$ cat src/rtl/lspc_timer_irq.sv
// Raster-locked pixel timer with level interrupts (timer, vblank, reset) for the LSPC block.
// Optional build macro TIMER_PAL_STOP_EN: freeze counting on early PAL lines when MODE bit7 is set.
module lspc_timer_irq (
    input  logic        CLK_24MB,
    input  logic        RESETP,
    input  logic        PIXEL_EN,
    input  logic        VBLANK,
    input  logic [8:0]  RASTERC,
    input  logic        VMODE,
    input  logic        REG_WR,
    input  logic [1:0]  REG_ADDR,
    input  logic [15:0] REG_DATA,
    output logic [31:0] TIMER_CNT,
    output logic [3:0]  MODE,
    output logic        IRQ_TIMER,
    output logic        IRQ_VBL,
    output logic        IRQ_RESET
);

    logic [31:0] cnt_q, cnt_d;
    logic [15:0] rel_hi_q, rel_hi_d;
    logic [15:0] rel_lo_q, rel_lo_d;
    logic [3:0]  mode_q, mode_d;
    logic        irq_tmr_q, irq_tmr_d;
    logic        irq_vbl_q, irq_vbl_d;
    logic        irq_rst_q, irq_rst_d;
    logic        vbl_low_q, vbl_low_d;

    logic        pal_hold_s;
    logic        count_en_s;
    logic        vbl_rise_s;
    logic        tc_s;
    logic        wr_hi_s, wr_lo_s, wr_mode_s, wr_ack_s;

`ifdef TIMER_PAL_STOP_EN
    assign pal_hold_s = VMODE & mode_q[3] & (RASTERC < 9'h010);
`else
    logic unused_pal_s;
    assign unused_pal_s = ^{VMODE, RASTERC};
    assign pal_hold_s   = 1'b0;
`endif

    // vbl_low_q remembers VBLANK was low last cycle, so a level held high out of reset is not an edge
    assign vbl_rise_s = VBLANK & vbl_low_q;
    assign count_en_s = PIXEL_EN & ~pal_hold_s;
    assign tc_s       = count_en_s & (cnt_q == 32'h0000_0000);

    // Register-write decode
    always_comb begin
        wr_hi_s   = 1'b0;
        wr_lo_s   = 1'b0;
        wr_mode_s = 1'b0;
        wr_ack_s  = 1'b0;
        if (REG_WR) begin
            case (REG_ADDR)
                2'd0:    wr_hi_s   = 1'b1;
                2'd1:    wr_lo_s   = 1'b1;
                2'd2:    wr_mode_s = 1'b1;
                2'd3:    wr_ack_s  = 1'b1;
                default: wr_ack_s  = 1'b0;
            endcase
        end else begin
            wr_ack_s = 1'b0;
        end
    end

    // Next-state logic for registers, counter and interrupt flags
    always_comb begin
        rel_hi_d  = wr_hi_s   ? REG_DATA      : rel_hi_q;
        rel_lo_d  = wr_lo_s   ? REG_DATA      : rel_lo_q;
        mode_d    = wr_mode_s ? REG_DATA[7:4] : mode_q;
        vbl_low_d = ~VBLANK;

        if (wr_lo_s && mode_q[1]) begin
            cnt_d = {rel_hi_q, REG_DATA};
        end else if (vbl_rise_s && mode_q[2]) begin
            cnt_d = {rel_hi_q, rel_lo_q};
        end else if (tc_s && mode_q[3]) begin
            cnt_d = {rel_hi_q, rel_lo_q};
        end else if (count_en_s) begin
            cnt_d = cnt_q - 32'd1;
        end else begin
            cnt_d = cnt_q;
        end

        // A new cause in the same cycle as its ack keeps the flag set
        irq_tmr_d = (tc_s & mode_q[0]) | (irq_tmr_q & ~(wr_ack_s & REG_DATA[1]));
        irq_vbl_d = vbl_rise_s         | (irq_vbl_q & ~(wr_ack_s & REG_DATA[2]));
        irq_rst_d = irq_rst_q & ~(wr_ack_s & REG_DATA[0]);
    end

    // State registers with synchronous reset
    always_ff @(posedge CLK_24MB) begin
        if (RESETP) begin
            cnt_q     <= 32'h0000_0000;
            rel_hi_q  <= 16'h0000;
            rel_lo_q  <= 16'h0000;
            mode_q    <= 4'h0;
            irq_tmr_q <= 1'b0;
            irq_vbl_q <= 1'b0;
            irq_rst_q <= 1'b1;
            vbl_low_q <= 1'b0;
        end else begin
            cnt_q     <= cnt_d;
            rel_hi_q  <= rel_hi_d;
            rel_lo_q  <= rel_lo_d;
            mode_q    <= mode_d;
            irq_tmr_q <= irq_tmr_d;
            irq_vbl_q <= irq_vbl_d;
            irq_rst_q <= irq_rst_d;
            vbl_low_q <= vbl_low_d;
        end
    end

    assign TIMER_CNT = cnt_q;
    assign MODE      = mode_q;
    assign IRQ_TIMER = irq_tmr_q;
    assign IRQ_VBL   = irq_vbl_q;
    assign IRQ_RESET = irq_rst_q;

endmodule

$ cat config.mk
export PLATFORM = ihp-sg13g2
export DESIGN_NAME = lspc_timer_irq
export DESIGN_NICKNAME = d
export VERILOG_FILES = /design/src/rtl/lspc_timer_irq.sv
export SDC_FILE = /design/constraint.sdc
export NUM_CORES = 1
export LEC_CHECK = 0
export BUFFER_PORTS_ARGS = -buffer_cell sg13g2_buf_4
export CORE_AREA = 22 22 170 144
export DETAILED_ROUTE_END_ITERATION = 7
export DIE_AREA = 0 0 192 166
export GPL_TIMING_DRIVEN = 0
export PLACE_DENSITY = 0.7
export SYNTH_ARGS = -nofsm -noshare
export SYNTH_HDL_FRONTEND = slang
export SYNTH_SLANG_ARGS = --single-unit
export TNS_END_PERCENT = 100
$ cat constraint.sdc
create_clock -name CLK_24MB -period 1.6 [get_ports CLK_24MB]
set_input_delay 0.08 -clock CLK_24MB [delete_from_list [all_inputs] [get_ports CLK_24MB]]
set_output_delay 0.08 -clock CLK_24MB [all_outputs]
set_load 0.005 [all_outputs]
==> results of run 1 <==
power breakdown:
group          internal [uW]  switching, uW
registers               2590           86.5
logic                    359            378
clock network           1510            636
total                   4460           1100
worst register-to-register path, delay by kind of cell (launching register included):
family	cells	stage delay, ns
buf+inv	4	0.49
flops	1	0.21
simple gates	6	0.72
flip-flops by register name, indices dropped and copies added (netlist names):
register	count
TIMER_CNT	32
rel_hi_q	16
rel_lo_q	16
MODE	4
IRQ_RESET	1
IRQ_TIMER	1
IRQ_VBL	1
vbl_low_q	1
through the flow:
step / worst slack (ns) / setup TNS [ns]
3_3_place_gp: -0.376 / -9.22
2_1_floorplan: 0.155 / 0
3_5_place_dp: -0.517 / -11.77
4_1_cts: 0.0231 / 0
6_report: 0.0617 / 0
5_1_grt: -0.0471 / -0.0473
per-layer routing:
| layer | up-vias | routed length, um | part of all wire [%] | GRT usage (%) |
|---|---|---|---|---|
| Metal1 | 1948 | - | - | - |
| Metal2 | 1721 | 8780 | 49 | 17.8 |
| Metal3 | 132 | 8360 | 47 | 13.0 |
| Metal4 | 10 | 671 | 3.7 | 0 |
| Metal5 | - | 132 | 0.74 | 0.110 |
cell usage in the layout, fill, tap and decap left out, drive strengths merged, types with 3 or more instances in the layout:
cell / n
buf: 141
nand2: 83
tiehi: 72
dfrbpq: 72
a21oi: 54
nor2: 45
o21ai: 33
nor3: 32
inv: 22
dlygate4sd3: 18
nor4: 14
xnor2: 12
nand4: 10
xor2: 9
nand2b: 7
nor2b: 7
nand3: 6
and2: 4
a221oi: 4
a22oi: 4
nand3b: 3
or2: 3
area by class of cell:
class / count / share of cell area, %
Clock buffer: 17 / 7.62
Buffer: 23 / 2.07
Tie cell: 72 / 5.31
Clock inverter: 8 / 0.443
Inverter: 14 / 0.775
Multi-Input combinational cell: 337 / 32.5
Timing Repair Buffer: 119 / 15.3
Sequential cell: 72 / 35.9
cell families (layout without fill, tap and decap cells):
| logic type | count (synthesis) | in the layout | synth area share (%) |
|---|---|---|---|
| compound gates | 97 | 97 | 13.3 |
| xor+xnor | 21 | 21 | 4.41 |
| buf+inv | 37 | 181 | 3.91 |
| flops | 72 | 72 | 51.0 |
| mux | 2 | 2 | 0.525 |
| other cells | 1 | 72 | 0.105 |
| simple gates | 217 | 217 | 26.8 |
worst max-delay path by stage:
stage                     to          start  depth (start not counted)  slack, ns
2_1_floorplan   TIMER_CNT[8]   TIMER_CNT[0]                          7       0.16
3_3_place_gp   TIMER_CNT[22]   TIMER_CNT[0]                          7      -0.38
3_5_place_dp    TIMER_CNT[6]   TIMER_CNT[0]                          8      -0.52
4_1_cts         TIMER_CNT[6]  TIMER_CNT[12]                         10       0.02
5_1_grt         TIMER_CNT[8]  TIMER_CNT[12]                         10      -0.05
6_report        TIMER_CNT[8]  TIMER_CNT[12]                         10       0.06
what timing repair did:
item	CTS	global route
hold buffers	18	0
gates resized for setup	11	17
pin swaps	7	9
setup buffers	10	12
hold endpoints to repair	46	0
endpoints found under the setup margin	33	21
==> flow_summary.json, run 1 <==
{
  "numCtsBuffers": 17,
  "design.core.area_um2": 17900,
  "clk_path_buf_depth": 2,
  "die_x_um": 192,
  "timing.final.crit_share_pct": 96.1,
  "register_area_um2": 3530,
  "portBuffers": 59,
  "tap_cells": 0,
  "timing.rr.start": "TIMER_CNT[12]",
  "worstPathCellList": "nor3_2 > nand4_1 > buf_4 > nor4_2 > buf_2 > or2_1 > buf_8 > buf_4 > nor3_1 > nor4_2",
  "ios": 72,
  "drtIter0Drc": 211,
  "rr_endpoint": "TIMER_CNT[8]",
  "routed_wl_um": 17900,
  "cts_tree": "built",
  "drive_gt1_share_pct": 17.1,
  "holdPathStages": 3,
  "synth_top_area_cell": "dfrbpq_1",
  "viasPerCell": 5.76,
  "vdd_drop_max_mv": 16.0,
  "ys_top_cells_by_area": "dfrbpq_1 51%, nand2_1 8.7%, a21oi_1 7.1%, nor2_1 4.6%, o21ai_1 4.3%",
  "cp_slowest_cell": "dfrbpq_1",
  "cellPowerDensity_nw_per_um2": 565,
  "setup_violations": 0,
  "wl_per_cell_um": 27.1,
  "remaining_drc_errors": 0,
  "grt_pass1_wl_um": 27200,
  "report.final.slew_viol_count": 0,
  "status": "finished, violations left",
  "crit_buf_inv": 4,
  "vias": 3811,
  "end_kind": "register",
  "r2r_slack_ns": 0.06,
  "worst_pin_slew_ns": 0.413,
  "yosysUniqueCellTypes": 30,
  "fin_util_pct": 55.0,
  "gp_congestion": 0.528,
  "rr_worst_depth": 10,
  "cp_top_family": "simple AND/OR/NAND/NOR gates",
  "die_height_um": 166,
  "hpwlAfterDp_um": 13800,
  "grt.overflow.total": 0,
  "cp_max_fo": 8,
  "cts_num_sinks": 72,
  "holdWs_ns": 0.0620,
  "clock_latency_ns": 0.30,
  "final-hold-violation-count": 0,
  "synth_flop_cell": "dfrbpq_1",
  "clk_pin_slew_ns": 0.03,
  "cp-start-kind": "register",
  "max_slew_margin_pct": 83.5,
  "synth_area_um2": 6910,
  "rows": 32,
  "fin_cells": 662,
  "critPathArrivalTime_ns": 1.69,
  "ys_top_cells_by_count": "83 x nand2_1, 72 x dfrbpq_1, 54 x a21oi_1",
  "drv_fanout": 1,
  "synth_top_area_share_pct": 51.0,
  "ys_ff_latch": 72,
  "drv_cap": 0,
  "diodes": 0,
  "power_uw": 5560,
  "cts.root.buffer_cell": "buf_8",
  "min_path_type": "input port to register",
  "final_area_um2": 9840,
  "grt_usage_pct": 7.61,
  "grt_pass1_vias": 3908,
  "hold_end": "IRQ_RESET",
  "nets": 689,
  "slowest_delay_ns": 0.21,
  "first_pass_iters": 5,
  "ys_warn_count": 1,
  "required_ns": 1.76,
  "synthToLayoutAreaGrowth_pct": 42.3,
  "grt_max_degree": 17,
  "rsz0062_at_grt": "yes",
  "h-tree-depth": 4,
  "fin_crit_ns": 1.54,
  "yosysSeqAreaShare_pct": 51.0,
  "place_area_um2": 8430,
  "min_from": "REG_WR",
  "syn_area_per_cell_um2": 15.5,
  "finClkSkew_ns": 0.00734,
  "crit_type": "register to register",
  "ant_nets": 0,
  "die_area_um2": 31900,
  "synth_cells": 447,
  "violations": "fanout limit",
  "p_leak_uw": 0.568,
  "multi_input_area_um2": 3200,
  "fmax_mhz": 650,
  "synth_most_common_cell": "nand2_1",
  "dp.cells": 597,
  "antenna_found_initial": 0,
  "fillers": 997,
  "initial_core_util_pct": 38.7
}
Note: power is estimated with default switching activity, not from simulation.
==> inputs of run 2 (changes only) <==
--- a/config.mk
+++ b/config.mk
@@ -6,11 +6,12 @@
 export NUM_CORES = 1
 export LEC_CHECK = 0
 export BUFFER_PORTS_ARGS = -buffer_cell sg13g2_buf_4
-export CORE_AREA = 22 22 170 144
+export CORE_AREA = 22 22 149 164
+export CTS_BUF_LIST = sg13g2_buf_8
 export DETAILED_ROUTE_END_ITERATION = 7
-export DIE_AREA = 0 0 192 166
+export DIE_AREA = 0 0 171 186
 export GPL_TIMING_DRIVEN = 0
-export PLACE_DENSITY = 0.7
+export PLACE_DENSITY = 0.63
 export SYNTH_ARGS = -nofsm -noshare
 export SYNTH_HDL_FRONTEND = slang
 export SYNTH_SLANG_ARGS = --single-unit
==> flow_summary.json, run 2 (same netlist as run 1, synthesis figures left out) <==
{
  "cts_tree": "built",
  "cp-start-kind": "register",
  "drv_fanout": 1,
  "clock_latency_ns": 0.23,
  "clk_pin_slew_ns": 0.03,
  "die_area_um2": 31800,
  "routed_wl_um": 17800,
  "ant_nets": 0,
  "grt.overflow.total": 0,
  "numCtsBuffers": 17,
  "h-tree-depth": 4,
  "timing.final.crit_share_pct": 96.9,
  "worst_pin_slew_ns": 0.460,
  "viasPerCell": 5.69,
  "critPathArrivalTime_ns": 1.63,
  "fillers": 1057,
  "violations": "fanout limit",
  "end_kind": "register",
  "cp_top_family": "simple AND/OR/NAND/NOR gates",
  "nets": 679,
  "crit_top_cell": "nor4_2",
  "final_common_cell": "nand2_1",
  "die_x_um": 171,
  "hpwlAfterDp_um": 13900,
  "timing.rr.start": "TIMER_CNT[27]",
  "wl_metal2_um": 9090,
  "cp.depth": 10,
  "wl_per_cell_um": 27.2,
  "r2r_slack_ns": 0.05,
  "power_uw": 4690,
  "antenna_found_initial": 0,
  "rr_endpoint": "TIMER_CNT[8]",
  "portBuffers": 59,
  "die_height_um": 186,
  "p_leak_uw": 0.570,
  "drive_gt1_share_pct": 18.1,
  "layout_common_cells": "81 x nand2_1, 72 x tiehi, 65 x dfrbpq_1",
  "diodes": 0,
  "crit_type": "register to register",
  "largest_register_ffs": 32,
  "finClkSkew_ns": 0.00349,
  "fin_crit_ns": 1.55,
  "required_ns": 1.68,
  "crit_buf_inv": 4,
  "multi_input_area_um2": 3190,
  "cp_max_fo": 8,
  "metal3WireLength_um": 7710,
  "fmax_mhz": 645,
  "grt_max_degree": 17,
  "cts_num_sinks": 72,
  "grt_usage_pct": 7.72,
  "register_area_um2": 3540,
  "final-hold-violation-count": 0,
  "grt_pass1_wl_um": 26600,
  "status": "finished, violations left",
  "wl_metal4_um": 951,
  "max_slew_margin_pct": 81.7,
  "initial_core_util_pct": 39.0,
  "final_area_um2": 9300,
  "crit_start": "TIMER_CNT[27]",
  "remaining_drc_errors": 0,
  "tap_cells": 0,
  "endpoint": "TIMER_CNT[8]",
  "cellPowerDensity_nw_per_um2": 505,
  "setup_violations": 0,
  "rr_worst_depth": 10,
  "fin_util_pct": 52.5,
  "drv_cap": 0,
  "place_area_um2": 8430,
  "ios": 72,
  "cp_slowest_cell": "nor4_2",
  "fin_cells": 652,
  "dp.cells": 597,
  "final.setup.tns_ns": 0,
  "grt_pass1_vias": 3832,
  "synthToLayoutAreaGrowth_pct": 34.5,
  "slowest_delay_ns": 0.20,
  "cts.root.buffer_cell": "buf_8",
  "design.core.area_um2": 17700,
  "first_pass_iters": 4,
  "min_path_type": "input port to register",
  "clk_path_buf_depth": 2,
  "vdd_drop_max_mv": 6.27,
  "report.final.slew_viol_count": 0,
  "rows": 37,
  "worstPathCellList": "nor4_2 > nand4_1 > buf_2 > nor4_2 > buf_2 > or2_1 > buf_8 > buf_8 > nor3_1 > nor4_2",
  "vias": 3709,
  "gp_congestion": 0.522,
  "drtIter0Drc": 190
}
## run 2: what timing repair did
item | CTS | global route
pin swaps | 7 | 14
hold endpoints to repair | 1 | 0
endpoints found under the setup margin | 33 | 28
setup buffers | 10 | 19
hold buffers | 1 | 0
resized for setup | 13 | 24
## run 2: through the flow
stage	hold WS, ns	setup slack, ns
after floorplan	0.136	0.155
after global placement	0.223	-0.375
after detailed placement	0.227	-0.569
after CTS	0.0202	0.000287
after global routing	0.0202	-0.0228
final	0.0358	0.0503
## run 2: how the worst min path moves through the flow
stage,start,end,slack (ns),depth (start not counted)
after global placement,VBLANK,vbl_low_q,0.22,2
after detailed placement,VBLANK,vbl_low_q,0.23,2
final,REG_DATA[12],rel_lo_q[12],0.04,3
after global routing,REG_DATA[12],rel_lo_q[12],0.02,3
after floorplan,VBLANK,vbl_low_q,0.14,1
after CTS,REG_DATA[15],TIMER_CNT[15],0.02,3
## run 2: cell type report
type / count / area share (%)
Tie cell: 72 / 5.62
Sequential cell: 72 / 38.1
Buffer: 23 / 2.44
Timing Repair Buffer: 109 / 14.0
Inverter: 14 / 0.820
Multi-Input combinational cell: 337 / 34.3
Clock inverter: 8 / 0.468
Clock buffer: 17 / 4.31
## run 2: layer usage
metal / vias to the layer above / track usage [%] / part of all wire, %
Metal4: 4 / 0.202 / 5.4
Metal5: - / 0 / 0.011
Metal2: 1652 / 19.5 / 51
Metal3: 125 / 12.1 / 43
Metal1: 1928 / - / -
## run 2: worst reg2reg max path, delay by kind of cell (launching register included)
| family | cells | stage delay, ns |
|---|---|---|
| buffers and inverters | 4 | 0.41 |
| flip-flops | 1 | 0.19 |
| AND/OR/NAND/NOR | 6 | 0.79 |
## run 2: where the power goes
part	switching, uW	internal (uW)
clock	511	787
combinational	378	342
sequential	83.2	2590
total	972	3720
==> inputs of run 3 (changes only) <==
--- a/config.mk
+++ b/config.mk
@@ -5,13 +5,17 @@
 export SDC_FILE = /design/constraint.sdc
 export NUM_CORES = 1
 export LEC_CHECK = 0
+export ABC_AREA = 1
 export BUFFER_PORTS_ARGS = -buffer_cell sg13g2_buf_4
-export CORE_AREA = 22 22 149 164
+export CELL_PAD_IN_SITES_DETAIL_PLACEMENT = 1
+export CELL_PAD_IN_SITES_GLOBAL_PLACEMENT = 1
+export CORE_AREA = 22 22 158 174
 export CTS_BUF_LIST = sg13g2_buf_8
 export DETAILED_ROUTE_END_ITERATION = 7
-export DIE_AREA = 0 0 171 186
+export DIE_AREA = 0 0 180 196
 export GPL_TIMING_DRIVEN = 0
-export PLACE_DENSITY = 0.63
+export PLACE_DENSITY = 0.78
+export SKIP_CTS_REPAIR_TIMING = 1
 export SYNTH_ARGS = -nofsm -noshare
 export SYNTH_HDL_FRONTEND = slang
 export SYNTH_SLANG_ARGS = --single-unit
==> flow_summary.json, run 3 <==
{
  "required_ns": 1.70,
  "setup_slack_ns": -1.03,
  "die_x_um": 180,
  "antenna_found_initial": 0,
  "ys_warn_count": 1,
  "fillers": 1486,
  "rows": 40,
  "timing.final.crit_share_pct": 164,
  "grt_max_degree": 17,
  "design.core.area_um2": 20500,
  "place_area_um2": 9590,
  "ys_top_cells_by_count": "143 x nand2_1, 96 x nor2_1, 72 x dfrbpq_1",
  "routed_wl_um": 22400,
  "final_area_um2": 11100,
  "wl_metal4_um": 469,
  "cts.root.buffer_cell": "buf_8",
  "largest_register_ffs": 32,
  "ys_top_cells_by_area": "dfrbpq_1 44%, nand2_1 13%, nor2_1 8.8%, a21oi_1 5.4%, o21ai_1 5.2%",
  "holdWs_ns": 0.0330,
  "clk_path_buf_depth": 2,
  "rsz0062_at_grt": "yes",
  "initial_core_util_pct": 38.8,
  "grt_usage_pct": 8.11,
  "final-hold-violation-count": 0,
  "report.final.slew_viol_count": 0,
  "synth_cells": 609,
  "cp_max_fo": 8,
  "clock_latency_ns": 0.23,
  "rr_endpoint": "TIMER_CNT[24]",
  "cp-start-kind": "register",
  "wl_per_cell_um": 26.6,
  "first_pass_iters": 4,
  "cts_tree": "built",
  "syn_area_per_cell_um2": 13.1,
  "finClkSkew_ns": 0.00629,
  "fin_crit_ns": 2.63,
  "grt.overflow.total": 0,
  "hold_end": "rel_lo_q[3]",
  "metal3WireLength_um": 9310,
  "remaining_drc_errors": 0,
  "layout_common_cells": "113 x nand2_1, 81 x inv_1, 73 x buf_1",
  "yosysUniqueCellTypes": 24,
  "end_kind": "register",
  "viasPerCell": 5.33,
  "crit_type": "register to register",
  "cellPowerDensity_nw_per_um2": 428,
  "synthToLayoutAreaGrowth_pct": 39.1,
  "yosysSeqAreaShare_pct": 44.3,
  "synth_most_common_cell": "nand2_1",
  "vias": 4502,
  "drtIter0Drc": 191,
  "die_height_um": 196,
  "grt_pass1_vias": 4553,
  "ant_nets": 0,
  "synth_top_area_cell": "dfrbpq_1",
  "setup_violations": 33,
  "rr_worst_depth": 22,
  "diodes": 0,
  "clk_pin_slew_ns": 0.03,
  "ios": 72,
  "drv_fanout": 1,
  "min_path_type": "input port to register",
  "worst_pin_slew_ns": 0.497,
  "ys_ff_latch": 72,
  "synth_top_area_share_pct": 44.3,
  "nets": 865,
  "status": "finished, violations left",
  "final_common_cell": "nand2_1",
  "wl_metal2_um": 12700,
  "portBuffers": 60,
  "cts_num_sinks": 72,
  "holdPathStages": 3,
  "synth_flop_cell": "dfrbpq_1",
  "min_from": "REG_DATA[3]",
  "h-tree-depth": 4,
  "violations": "fanout limit, setup timing",
  "p_leak_uw": 0.573,
  "r2r_slack_ns": -1.03,
  "vdd_drop_max_mv": 6.19,
  "critPathArrivalTime_ns": 2.73,
  "drive_gt1_share_pct": 22.7,
  "drv_cap": 0,
  "max_slew_margin_pct": 80.2,
  "hpwlAfterDp_um": 17200,
  "fmax_mhz": 381,
  "numCtsBuffers": 17,
  "timing.rr.start": "TIMER_CNT[1]",
  "grt_pass1_wl_um": 32000,
  "gp_congestion": 0.527,
  "die_area_um2": 35300,
  "synth_area_um2": 7960,
  "tap_cells": 0
}
==> run 3: area by class of cell <==
cell class              count  area, um2  area share [%]
plain buffers              33        441            3.98
clock inverters            15       81.6           0.737
clock buffers              17        401            3.62
repair buffers            135       1810            16.4
inverters                  68        374            3.38
tie cells                  72        523            4.72
multi-input cells         433       3910            35.3
flip-flops and latches     72       3530            31.9
==> run 3: logic make-up (layout without fill, tap and decap cells) <==
| family | after synthesis | count (layout) | share of synthesized area, % |
|---|---|---|---|
| other | 1 | 72 | 0.0912 |
| xor gates and xnor gates | 18 | 18 | 3.28 |
| AOI/OAI and AO/OA | 96 | 96 | 11.1 |
| and+or+nand+nor | 319 | 319 | 31.6 |
| DFF | 72 | 72 | 44.3 |
| buffers and inverters | 103 | 268 | 9.55 |
==> run 3: worst max path at each step <==
stage	from	cells after the start	to
detailed placement	TIMER_CNT[1]	20	TIMER_CNT[3]
floorplan	TIMER_CNT[0]	18	TIMER_CNT[22]
global route	TIMER_CNT[1]	22	TIMER_CNT[24]
CTS	TIMER_CNT[1]	20	TIMER_CNT[24]
global placement	TIMER_CNT[1]	17	TIMER_CNT[21]
finish	TIMER_CNT[1]	22	TIMER_CNT[24]
==> run 3: stage by stage <==
step	total power [uW]	setup TNS [ns]	setup slack, ns	utilization, %	cells
2_1_floorplan	3010	-16.60	-0.541	-	680
3_3_place_gp	3240	-35.39	-1.15	45.6	740
3_5_place_dp	3280	-51.45	-1.70	46.7	770
4_1_cts	4640	-52.64	-1.72	49.0	802
5_1_grt	4920	-37.08	-1.18	53.9	845
6_report	4740	-31.87	-1.03	53.9	845
==> run 3: report_power, final <==
| group | internal, uW | switching, uW | total, uW |
|---|---|---|---|
| Combinational | 354 | 398 | 753 |
| Clock | 801 | 554 | 1360 |
| Sequential | 2570 | 60.8 | 2630 |
==> run 3: routing by layer <==
metal,up-vias,part of all wire (%),GRT usage [%]
Metal1,2354,-,-
Metal2,2085,56,20.9
Metal3,63,41,12.6
Metal4,0,2.1,0
Metal5,-,0,0
==> run 3: critical path: stages, from the launching register on <==
cell	delay (ns)
dfrbpq_2	0.20
nor2_2	0.09
nand4_1	0.11
buf_2	0.11
nor3_2	0.15
nand3_1	0.12
buf_4	0.10
nor3_2	0.12
nand3_1	0.18
nor3_2	0.12
nand3_1	0.10
buf_4	0.12
nor3_2	0.15
nand3_1	0.11
buf_4	0.11
nand3_1	0.07
nor2_2	0.09
buf_16	0.11
buf_16	0.08
buf_16	0.08
nand2b_1	0.04
nand2_1	0.06
nor2_1	0.08
